File: src/rtl/mem_if_pkg.sv
// mem_if_pkg: shared widths, timeout default and FSM state type for the memory initiator.
package mem_if_pkg;
  localparam int ADDR_W_DEF  = 7;
  localparam int DATA_W_DEF  = 8;
  localparam int MEM_TIMEOUT = 16;
  typedef enum logic [1:0] {IDLE, SETUP, ACCESS, RELEASE} state_t;
endpackage

File: src/rtl/memory_master.sv
// memory_master: sequences one memory access per CPU request (setup, enable until ready, release).
// Optional MEM_TIMEOUT_EN bounds the ACCESS wait and reports resp_error on expiry.
module memory_master
  import mem_if_pkg::*;
#(
  parameter int ADDR_W         = ADDR_W_DEF,
  parameter int DATA_W         = DATA_W_DEF,
  parameter int TIMEOUT_CYCLES = MEM_TIMEOUT
) (
  input  logic              clk,
  input  logic              reset,
  input  logic              req_valid,
  output logic              req_ready,
  input  logic              req_write,
  input  logic [ADDR_W-1:0] req_addr,
  input  logic [DATA_W-1:0] req_wdata,
  output logic              resp_valid,
  output logic [DATA_W-1:0] resp_rdata,
  output logic              resp_error,
  output logic              mem_en,
  output logic              mem_read,
  output logic              mem_write,
  output logic [ADDR_W-1:0] mem_address,
  output logic [DATA_W-1:0] mem_input_data,
  input  logic [DATA_W-1:0] mem_output_data,
  input  logic              mem_ready
);
  if (TIMEOUT_CYCLES < 1) begin : g_bad_timeout
    $error("TIMEOUT_CYCLES must be at least 1");
  end
  state_t state;
  logic expire;
`ifdef MEM_TIMEOUT_EN
  localparam int CNT_W = $clog2(TIMEOUT_CYCLES + 1);
  logic [CNT_W-1:0] cnt;
  logic timed_out;
  assign expire = cnt == CNT_W'(TIMEOUT_CYCLES - 1);
`else
  assign expire = 1'b0;
`endif
  always_ff @(posedge clk) begin
    if (reset) begin
      state          <= IDLE;
      req_ready      <= 1'b1;
      resp_valid     <= 1'b0;
      resp_rdata     <= '0;
      resp_error     <= 1'b0;
      mem_en         <= 1'b0;
      mem_read       <= 1'b0;
      mem_write      <= 1'b0;
      mem_address    <= '0;
      mem_input_data <= '0;
`ifdef MEM_TIMEOUT_EN
      cnt            <= '0;
      timed_out      <= 1'b0;
`endif
    end else begin
      resp_valid <= 1'b0;
      resp_error <= 1'b0;
      case (state)
        IDLE: if (req_valid) begin
          mem_read       <= !req_write;
          mem_write      <= req_write;
          mem_address    <= req_addr;
          mem_input_data <= req_wdata;
          req_ready      <= 1'b0;
          state          <= SETUP;
        end
        SETUP: begin
          mem_en <= 1'b1;
          state  <= ACCESS;
`ifdef MEM_TIMEOUT_EN
          cnt       <= '0;
          timed_out <= 1'b0;
`endif
        end
        ACCESS: if (mem_ready || expire) begin
          mem_en <= 1'b0;
          state  <= RELEASE;
          if (mem_ready && !mem_write) resp_rdata <= mem_output_data;
`ifdef MEM_TIMEOUT_EN
          timed_out <= !mem_ready;
        end else begin
          cnt <= cnt + 1'b1;
`endif
        end
        RELEASE: if (!mem_ready) begin
          resp_valid <= 1'b1;
`ifdef MEM_TIMEOUT_EN
          resp_error <= timed_out;
`endif
          mem_read   <= 1'b0;
          mem_write  <= 1'b0;
          req_ready  <= 1'b1;
          state      <= IDLE;
        end
        default: state <= IDLE;
      endcase
    end
  end
endmodule

File: config.mk
export PLATFORM = asap7
export DESIGN_NAME = memory_master
export DESIGN_NICKNAME = d
export VERILOG_FILES = /design/src/rtl/mem_if_pkg.sv /design/src/rtl/memory_master.sv
export SDC_FILE = /design/constraint.sdc
export NUM_CORES = 1
export LEC_CHECK = 0
export BUFFER_PORTS_ARGS = -buffer_cell BUFx2_ASAP7_75t_R
export CORE_MARGIN = 0.5
export CORE_UTILIZATION = 44
export CORNER = BC
export DETAILED_ROUTE_END_ITERATION = 8
export PLACE_DENSITY = 0.76
export SETUP_SLACK_MARGIN = 20.0
export SLEW_MARGIN = 20
export SYNTH_ARGS = -nofsm -noshare
export SYNTH_HDL_FRONTEND = slang
export SYNTH_SLANG_ARGS = --single-unit
export TNS_END_PERCENT = 5
File: constraint.sdc
# times in ps, capacitances in fF
create_clock -name clk -period 140 [get_ports clk]
set_clock_uncertainty 15 [all_clocks]
set_input_delay 14 -clock clk [delete_from_list [all_inputs] [get_ports clk]]
set_output_delay 14 -clock clk [all_outputs]
set_load 1 [all_outputs]
; Yosys cells after proc, flatten, opt, wreduce, memory -nomap -nowiden
; Cells that the tools add are included.
[op_classes]
bitwise_logic = 1
n_mux = 15
n_eq_ne = 6
n_reduce_logical = 12
[ops]
columns = cell, count
row1 = $reduce_and 3->1, 3
row2 = $pmux 1 s2, 4
row3 = $pmux 2 s4, 1
row4 = $mux 1, 7
row5 = $mux 2, 3
row6 = $ne 2x2->1 const B, 3
row7 = $eq 2x2->1 const B, 2
row8 = $reduce_and 2->1, 2
row9 = $reduce_bool 2->1, 2
row10 = $eq 2x1->1 const B, 1
row11 = $logic_not 1->1, 2
row12 = $logic_not 2->1, 1
row13 = $reduce_or 2->1, 1
row14 = $logic_and 1x1->1, 1
row15 = $not 1->1, 1
[word_totals]
inputBits = 28
reg_bits = 30
output_inout_bits = 29
elab_cells = 43

; Longest topological paths before layout
; Gate-level depths: netlist of the first run.
[logic_depth]
ltp_word = 3
depth_mapped = 4
ltp_nobuf = 3

; Least setup slack after synthesis of the first run
; No wires, ideal clock.
[synth_path]
kind = register to register
from = register state[1]
to = register mem_input_data[4]
arrival_time_ps = 125.4
path_slack_ps = -15.6
n_path_buf = 2
stages_incl_launch_ff = 5
setup_time_ps = 15.2
required_time_ps = 109.8
synth_period_minus_slack_ps = 155.6
cell_sequence = DFFHQNx1 AND3x1 BUFx3 BUFx6f OA211x2
[synth_via]
elab_chain_cells = 2
[synth_lines]
columns = element, line_no
row1 = "start, declared", memory_master.sv:31  ; state_t state;
row2 = "start signal, assigned", memory_master.sv:43  ; state <= IDLE;
row3 = "start signal, assigned", memory_master.sv:67  ; state <= SETUP;
row4 = "start signal, assigned", memory_master.sv:71  ; state <= ACCESS;
row5 = $logic_not 2->1, memory_master.sv:60  ; case (state)
row6 = $reduce_and 2->1 (no source line), --
row7 = "end signal, assigned", memory_master.sv:65  ; mem_input_data <= req_wdata;
row8 = "end, declared", memory_master.sv:24  ; output logic [DATA_W-1:0] mem_input_data,
; Every way passes these cells.
; A chain may end at the register's enable or synchronous reset.

; Worst setup path in the final report of the first run
[layout_path]
from = register state[1]
to = register resp_rdata[0]
[layout_via]
elab_chain_cells = 2
[layout_lines]
columns = element, line_no
row1 = $eq 2x2->1, memory_master.sv:60
row2 = $reduce_and 3->1 (no source line), --
row3 = "end signal, assigned", memory_master.sv:80  ; if (mem_ready && !mem_write) resp_rdata <= mem_output_data;
row4 = "end, declared", memory_master.sv:18  ; output logic [DATA_W-1:0] resp_rdata,
; Every way passes these cells.

==> results of run 1 <==
==> state kept, by name, indices dropped and copies added, names as in the netlist <==
signal and count:
mem_read 1, req_ready 1, mem_input_data 8, state 2, mem_write 1, mem_address 7
resp_valid 1, resp_rdata 8, mem_en 1
==> cells in the mapped netlist <==
cell type	count
OAI21x1	1
AND3x1	1
INVx4	1
OR4x1	1
INVx1	42
OA211x2	15
OR3x1	1
BUFx2	5
NAND3x2	1
TIELOx1	1
AOI211x1	8
OR2x2	16
BUFx3	2
AO21x1	2
AO32x1	2
DFFHQNx1	30
AND5x1	8
AO221x1	1
OA21x2	1
BUFx6f	3
AND2x2	4
==> final cells by class <==
cell class / instances / share of cell area
tie cells: 1 / 0.00153
multi-input cells: 64 / 0.273
repair buffers: 95 / 0.276
clock buffers: 8 / 0.0250
flip-flops and latches: 30 / 0.307
inverters: 43 / 0.0688
well taps: 48 / 0.0489
==> stage by stage <==
step | total power [mW] | utilization
final | 0.792 | 0.681
after global routing | 0.816 | 0.681
after CTS | 0.790 | 0.675
after detailed placement | 0.547 | 0.579
after global placement | 0.546 | 0.579
after floorplan | 0.492 | -
==> cells by family after synthesis <==
kind of cell	Yosys count	synth area share
AO/OA/AOI/OAI	30	0.208
buffers and inverters	53	0.154
flip-flops	30	0.464
other	1	0.00232
AND/OR/NAND/NOR	32	0.172
==> layout by cell type (no fill, tap or decap) <==
cell type and n:
BUFx2 57, INVx1 40, BUFx3 37, DFFHQNx1 28, OR2x2 16, OA211x2 15
AND5x1 8, AOI211x1 8, BUFx6f 6, AND2x2 3, BUFx4f 3, NAND3x2 2
AO21x1 2, AO32x1 2, DFFHQNx2 2, INVx4 1, INVx3 1, OR4x1 1
INVx2 1, AND3x4 1, OR3x1 1, AND2x4 1, OAI21x1 1, AO221x1 1
OA21x2 1, TIELOx1 1, NAND3x1 1
==> report_power, final <==
group	leakage (nW)	internal [mW]	switching, mW
combinational	12.7	0.124	0.0863
clock	0.478	0.0991	0.109
sequential	4.93	0.361	0.0124
==> worst max-delay path, stage by stage (launching register included) <==
cell and delay (ps):
DFFHQNx2 49, BUFx3 19, OR4x1 28, BUFx6f 17, AOI211x1 11
==> path summary, 6_finish.rpt <==
check                                            start                    endpoint  depth (start not counted)
worst max register to register   state[1]$_SDFFE_PP0P_  resp_rdata[0]$_SDFFE_PP0P_                          4
worst min-delay path                mem_output_data[4]  resp_rdata[4]$_SDFFE_PP0P_                          4
worst min register to register  req_ready$_SDFFE_PP1P_      req_ready$_SDFFE_PP1P_                          1
worst max-delay path             state[1]$_SDFFE_PP0P_  resp_rdata[0]$_SDFFE_PP0P_                          4
==> repair_timing <==
action | in CTS | in global routing
setup buffers | 5 | 0
pin swaps | 6 | 3
hold endpoints to repair | 29 | 1
setup endpoints to repair | 58 | 58
gates cloned | 2 | 0
hold buffers | 24 | 1
gates resized for setup | 34 | 5
==> routing by layer <==
metal  track usage  wire [µm]
M2           0.183        145
M3           0.171        177
M4          0.0425         33
M5          0.0393         24
M6               0          0
M7               0          0
==> results.json, run 1 <==
{
  "start_util": 0.449,
  "start_kind": "register",
  "ant_nets": 0,
  "seq_area_frac_synth": 0.464,
  "slew_headroom": 0.907,
  "diodes": 0,
  "syn_to_final_growth_pct": 51.6,
  "ys_top_cells_by_area": "DFFHQNx1, INVx1, OA211x2",
  "timing.setup.tns_ps": -180,
  "powerDensity_nw_per_um2": 27700,
  "die_w_um": 7.55,
  "syn_nets": 174,
  "cts_root_buffer": "BUFx2",
  "cellLeakagePower_nw": 18.1,
  "dr_total_vias": 1553,
  "place_congestion": 0.482,
  "hold_viol": 0,
  "viasPerCell": 5.37,
  "maxCapViolCount": 0,
  "finalNetCount": 268,
  "rsz0062_at_grt": "yes",
  "cp.required_ps": 151,
  "die-area_um2": 57.0,
  "grt-ovfl-total": 0,
  "outcome": "finished with violations",
  "setup-violations-final": 27,
  "pin_count": 57,
  "rows": 24,
  "clkTransAtPathRegs_ps": 20,
  "final_cells": 289,
  "drive_gt1_frac": 0.610,
  "min_period_over_period": 1.08,
  "rrSetupSlack_ps": -11,
  "fillers": 218,
  "synth_cells": 146,
  "multiInputGateArea_um2": 7.80,
  "fin_ws_ps": -10.6,
  "fmax_mhz": 6640,
  "fin_hold_ws_ps": 1.13,
  "dp_cells": 249,
  "yosysTopAreaCellShare": 0.464,
  "preCtsSetupSlack_ps": -12.3,
  "violations": "negative setup slack",
  "initialDrtViolationCount": 8,
  "synth_area_leader_cell": "DFFHQNx1",
  "avgSynthCellArea_um2": 0.129,
  "worstMarginPinSlew_ps": 29.8,
  "cts_buffers": 5,
  "crit_type": "reg2reg",
  "grt_use_total": 0.0890,
  "clk_latency_ps": 36,
  "drc": 0,
  "tritoncts": "built",
  "wire_per_inst_um": 1.31,
  "max-vdd-ir-drop_uv": 6120,
  "die_h_um": 7.55,
  "hp-class": "in2reg",
  "grt_max_degree": 19,
  "fp.coreArea_um2": 42.0,
  "path_max_fanout": 8,
  "final_cell_area_um2": 28.6,
  "ys_ff_latch": 30,
  "ys_types": 21,
  "io_buffers": 55,
  "ctsHtreeMaxLevel": 2,
  "cp_data_arrival_time_ps": 162,
  "slew_violations": 0,
  "cts.sinks": 30,
  "place_area_um2": 24.3,
  "hpwl_um": 241,
  "grt_pass1_vias": 1555,
  "synth_warnings": 1,
  "fin_crit_ps": 151,
  "register_area_um2": 8.78,
  "worstSetupEndpointType": "register",
  "routed_wl_um": 380,
  "drt_first_pass_iters": 2,
  "grt_pass1_wl_um": 632,
  "cts_buffer_depth": 2,
  "syn_area_um2": 18.9
}
No activity file was read; power rests on OpenSTA's default activity.
==> run 2: changes to the inputs <==
--- a/config.mk
+++ b/config.mk
@@ -7,10 +7,11 @@
 export LEC_CHECK = 0
 export BUFFER_PORTS_ARGS = -buffer_cell BUFx2_ASAP7_75t_R
 export CORE_MARGIN = 0.5
-export CORE_UTILIZATION = 44
+export CORE_UTILIZATION = 53
 export CORNER = BC
 export DETAILED_ROUTE_END_ITERATION = 8
-export PLACE_DENSITY = 0.76
+export HOLD_SLACK_MARGIN = 3.0
+export PLACE_DENSITY = 0.92
 export SETUP_SLACK_MARGIN = 20.0
 export SLEW_MARGIN = 20
 export SYNTH_ARGS = -nofsm -noshare
==> constraint.sdc (replaced) <==
# times in ps, capacitances in fF
create_clock -name clk -period 179 [get_ports clk]
set_clock_uncertainty 15 [all_clocks]
set_input_delay 17.9 -clock clk [delete_from_list [all_inputs] [get_ports clk]]
set_output_delay 17.9 -clock clk [all_outputs]
set_load 1 [all_outputs]
==> run 2 against run 1 <==
Net effect: via count is 3.0% higher; first-iteration DRC count rose to 6.0 times the previous value; cell count shrank 5.5%; the flow now finishes without violations; global-route usage is 2.2 points higher; non-clock buffer count fell by 9; hold slack improved by 4.2 ps; sequential cell count stayed put; clock-buffer cell count down 1; critical path type unchanged; total power fell by 27%.
==> results.json, run 2 (same netlist as run 1, synthesis figures left out) <==
{
  "cpMostUsedCell": "BUFx3",
  "final_cell_area_um2": 26.5,
  "clk_latency_ps": 37,
  "cp.required_ps": 193,
  "maxCapViolCount": 0,
  "powerDensity_nw_per_um2": 21700,
  "cts_root_buffer": "BUFx2",
  "cts_buffer_depth": 2,
  "fillers": 142,
  "drive_gt1_frac": 0.593,
  "initialDrtViolationCount": 48,
  "grt_pass1_wl_um": 684,
  "outcome": "completed",
  "finalNetCount": 258,
  "crit_buf_inv": 2,
  "wire_per_inst_um": 1.59,
  "worstSetupEndpointType": "register",
  "place_congestion": 0.518,
  "critPathMaxStageDelay_ps": 51,
  "cts.sinks": 30,
  "layout_common_cells": "BUFx2, INVx1, DFFHQNx1, OR2x2, OA211x2",
  "tritoncts": "built",
  "max-vdd-ir-drop_uv": 13800,
  "rows": 21,
  "diodes": 0,
  "pin_count": 57,
  "fp.coreArea_um2": 33.4,
  "min_period_over_period": 0.888,
  "worstMarginPinSlew_ps": 43.3,
  "die_h_um": 6.97,
  "cts_buffers": 5,
  "top_regs": "mem_input_data x8, resp_rdata x8, mem_address x7",
  "path_max_fanout": 12,
  "start_util": 0.565,
  "dr_total_vias": 1600,
  "rsz0062_at_grt": "yes",
  "die_w_um": 6.97,
  "cellLeakagePower_nw": 15.8,
  "final_common_cell": "BUFx2",
  "path_delay_family": "flip-flops",
  "slew_headroom": 0.865,
  "ctsHtreeMaxLevel": 2,
  "path_cells": "BUFx3, AND3x1, BUFx3, OA211x2",
  "clkTransAtPathRegs_ps": 21,
  "grt-ovfl-total": 0,
  "routed_wl_um": 434,
  "die-area_um2": 48.5,
  "grt_use_total": 0.112,
  "grt_pass1_vias": 1618,
  "fmax_mhz": 6290,
  "crit_type": "reg2reg",
  "syn_to_final_growth_pct": 40.5,
  "hold_viol": 0,
  "drc": 0,
  "drt_first_pass_iters": 3,
  "crit_slowest_cell": "DFFHQNx2",
  "grt_max_degree": 18,
  "setup-violations-final": 0,
  "place_area_um2": 23.6,
  "ant_nets": 0,
  "start_kind": "register",
  "slew_violations": 0,
  "fin_crit_ps": 159,
  "io_buffers": 55,
  "timing.setup.tns_ps": 0,
  "hpwl_um": 282,
  "viasPerCell": 5.86,
  "cp_data_arrival_time_ps": 173,
  "hp-class": "in2reg"
}
==> run 2: worst register-to-register path: stages (launching register included) <==
cell	delay (ps)
DFFHQNx2	51
BUFx3	17
AND3x1	21
BUFx3	22
OA211x2	25
==> run 2: report_power, final <==
group          switching [mW]  total (mW)  internal (mW)
registers              0.0129       0.295          0.282
clock network          0.0862       0.141         0.0545
logic                  0.0623       0.141         0.0783
total                   0.161       0.576          0.415
==> run 2: stage by stage <==
step                      cells   util  setup slack [ps]  power (mW)  hold slack [ps]
after floorplan             146      -              23.4       0.385             8.91
after global placement      239  0.709              23.9       0.420             20.1
after detailed placement    239  0.709              21.1       0.423             20.8
after CTS                   268  0.772              22.0       0.565             3.56
after global routing        273  0.794              18.1       0.590             3.73
final                       273  0.794              20.0       0.576             5.36
==> run 2: final timing paths <==
kind                                        startpoint                           to  slack, ps  depth (start not counted)
worst min register to register  req_ready$_SDFFE_PP1P_       req_ready$_SDFFE_PP1P_         21                          1
worst max register to register   state[0]$_SDFFE_PP0P_  mem_address[0]$_SDFFE_PP0P_         20                          4
worst min-delay path                mem_output_data[4]   resp_rdata[4]$_SDFFE_PP0P_          5                          4
worst max-delay path             state[0]$_SDFFE_PP0P_  mem_address[0]$_SDFFE_PP0P_         20                          4
==> run 2: timing repair <==
action	in CTS	in global routing
gates cloned	0	1
gates resized for setup	1	4
hold buffers	21	1
pin swaps	0	1
setup buffers	0	3
setup endpoints to repair	6	24
endpoints found under the hold margin	27	1
==> run 2: layout make-up <==
class / count / area (µm²) / share of cell area
tap: 42 / 1.22 / 0.0462
inverter: 43 / 1.94 / 0.0732
timing repair buffer: 86 / 6.46 / 0.244
sequential: 30 / 8.78 / 0.331
tie: 1 / 0.0437 / 0.00165
clock inverter: 1 / 0.0729 / 0.00275
clock buffer: 7 / 0.510 / 0.0193
multi-input combinational: 63 / 7.48 / 0.282
==> run 2: layer usage <==
| layer | vias to the layer above | track usage | wire [µm] |
|---|---|---|---|
| M1 | 638 | - | - |
| M2 | 792 | 0.206 | 136 |
| M3 | 128 | 0.234 | 223 |
| M4 | 42 | 0.0576 | 50 |
| M5 | 0 | 0.0486 | 24 |
| M6 | 0 | 0 | 0 |
| M7 | - | 0 | 0 |
==> run 3: changes to the inputs <==
--- a/config.mk
+++ b/config.mk
@@ -6,7 +6,6 @@
 export NUM_CORES = 1
 export LEC_CHECK = 0
 export BUFFER_PORTS_ARGS = -buffer_cell BUFx2_ASAP7_75t_R
-export CORE_MARGIN = 0.5
 export CORE_UTILIZATION = 53
 export CORNER = BC
 export DETAILED_ROUTE_END_ITERATION = 8
==> run 3 against run 2 <==
Net effect: maximum frequency rose by 1.2%; clock power grew 49%; cell count fell by 1.5%; cell area down 1.1%; non-clock buffer count decreased by 3; sequential cell count did not move; critical path depth is 1 lower; combinational power is 6% lower; first-iteration DRC count down 13%; global-route usage shrank 2.2 points.
==> results.json, run 3 (same netlist as run 1, synthesis figures left out) <==
{
  "worstSetupEndpointType": "register",
  "hold_viol": 0,
  "powerDensity_nw_per_um2": 24300,
  "fmax_mhz": 6360,
  "clk_latency_ps": 37,
  "timing.setup.tns_ps": 0,
  "rows": 21,
  "cts.sinks": 30,
  "dp_cells": 238,
  "hpwl_um": 295,
  "cts_buffer_depth": 2,
  "diodes": 0,
  "multiInputGateArea_um2": 7.19,
  "cts_buffers": 5,
  "drive_gt1_frac": 0.581,
  "crit_type": "reg2reg",
  "clkTransAtPathRegs_ps": 22,
  "fillers": 145,
  "grt_pass1_wl_um": 688,
  "tritoncts": "built",
  "setup-violations-final": 0,
  "grt_max_degree": 19,
  "syn_to_final_growth_pct": 38.9,
  "io_buffers": 55,
  "slew_violations": 0,
  "drc": 0,
  "worstMarginPinSlew_ps": 50.3,
  "ant_nets": 0,
  "routed_wl_um": 424,
  "ctsHtreeMaxLevel": 2,
  "slew_headroom": 0.843,
  "start_kind": "register",
  "register_area_um2": 8.78,
  "final_common_cell": "BUFx2",
  "path_max_fanout": 8,
  "grt_pass1_vias": 1559,
  "cellLeakagePower_nw": 15.6,
  "die_h_um": 7.97,
  "dr_total_vias": 1567,
  "drt_first_pass_iters": 2,
  "pin_count": 57,
  "final_cells": 269,
  "wire_per_inst_um": 1.58,
  "maxCapViolCount": 0,
  "hp-class": "in2reg",
  "viasPerCell": 5.83,
  "rsz0062_at_grt": "yes",
  "die-area_um2": 63.5,
  "grt_use_total": 0.0894,
  "max-vdd-ir-drop_uv": 5710,
  "cts_root_buffer": "BUFx2",
  "min_period_over_period": 0.878,
  "cp_data_arrival_time_ps": 167,
  "layout_common_cells": "BUFx2, INVx1, DFFHQNx1, OR2x2, OA211x2",
  "initialDrtViolationCount": 42,
  "outcome": "completed",
  "finalNetCount": 254,
  "fin_crit_ps": 157,
  "place_congestion": 0.473,
  "fp.coreArea_um2": 33.7,
  "start_util": 0.560,
  "top_regs": "mem_input_data x8, resp_rdata x8, mem_address x7",
  "die_w_um": 7.97,
  "cp.required_ps": 188,
  "grt-ovfl-total": 0
}
-- run 3: cell types whose count changed in the layout (fill, tap and decap cells not counted) --
cell	before	now
BUFx2	84	81
BUFx12	0	2
BUFx3	8	7
BUFx6f	1	0
INVx1	41	42
INVx2	1	0
NAND3x2	2	1
-- run 3: what timing repair did --
action | in CTS | in global routing
resized for setup | 2 | 1
pin swaps | 0 | 0
setup buffers | 0 | 2
endpoints found under the hold margin | 27 | 0
cloned | 0 | 0
setup endpoints to repair | 25 | 22
hold buffers | 21 | 0
-- run 3: worst paths after layout --
path / from / to / slack [ps] / cells after the start
setup / recovery: state[0]$_SDFFE_PP0P_ / resp_rdata[6]$_SDFFE_PP0P_ / 22 / 3
hold / removal: mem_output_data[4] / resp_rdata[4]$_SDFFE_PP0P_ / 4 / 4
setup reg to reg: state[0]$_SDFFE_PP0P_ / resp_rdata[6]$_SDFFE_PP0P_ / 22 / 3
hold reg to reg: req_ready$_SDFFE_PP1P_ / req_ready$_SDFFE_PP1P_ / 21 / 1
-- run 3: final cells by class --
class / instances / area share
clock buffer: 7 / 0.0317
multi-input combinational: 62 / 0.274
tie: 1 / 0.00167
inverter: 43 / 0.0734
tap: 42 / 0.0467
timing repair buffer: 83 / 0.235
clock inverter: 1 / 0.00278
sequential: 30 / 0.335
-- run 3: power by group --
group	internal, mW	switching, mW	leakage [nW]
clock	0.116	0.0939	0.723
combinational	0.0740	0.0583	9.93
sequential	0.282	0.0122	4.93
total	0.472	0.164	15.6
-- run 3: routing by layer --
metal,GRT usage,vias to the layer above,routed length (µm)
M1,-,629,-
M2,0.174,790,144
M3,0.188,108,207
M4,0.0307,40,38
M5,0.0460,0,34
M6,0,0,0
M7,0,-,0
-- run 3: worst max-delay path: stages (launching register included) --
cell      delay [ps]
DFFHQNx2          56
INVx1             13
OR4x2             45
AOI211x1          14
-- run 3: through the flow --
step / total power, mW / hold slack (ps) / setup WS, ps / util / instance area [µm²]
detailed placement: 0.422 / 20.9 / 13.4 / 0.700 / 23.6
global route: 0.649 / 4.13 / 18.7 / 0.778 / 26.2
floorplan: 0.385 / 8.91 / 23.4 / - / 18.9
global placement: 0.419 / 19.9 / 16.1 / 0.700 / 23.6
CTS: 0.632 / 4.17 / 20.7 / 0.773 / 26.0
finish: 0.636 / 4.30 / 21.8 / 0.778 / 26.2
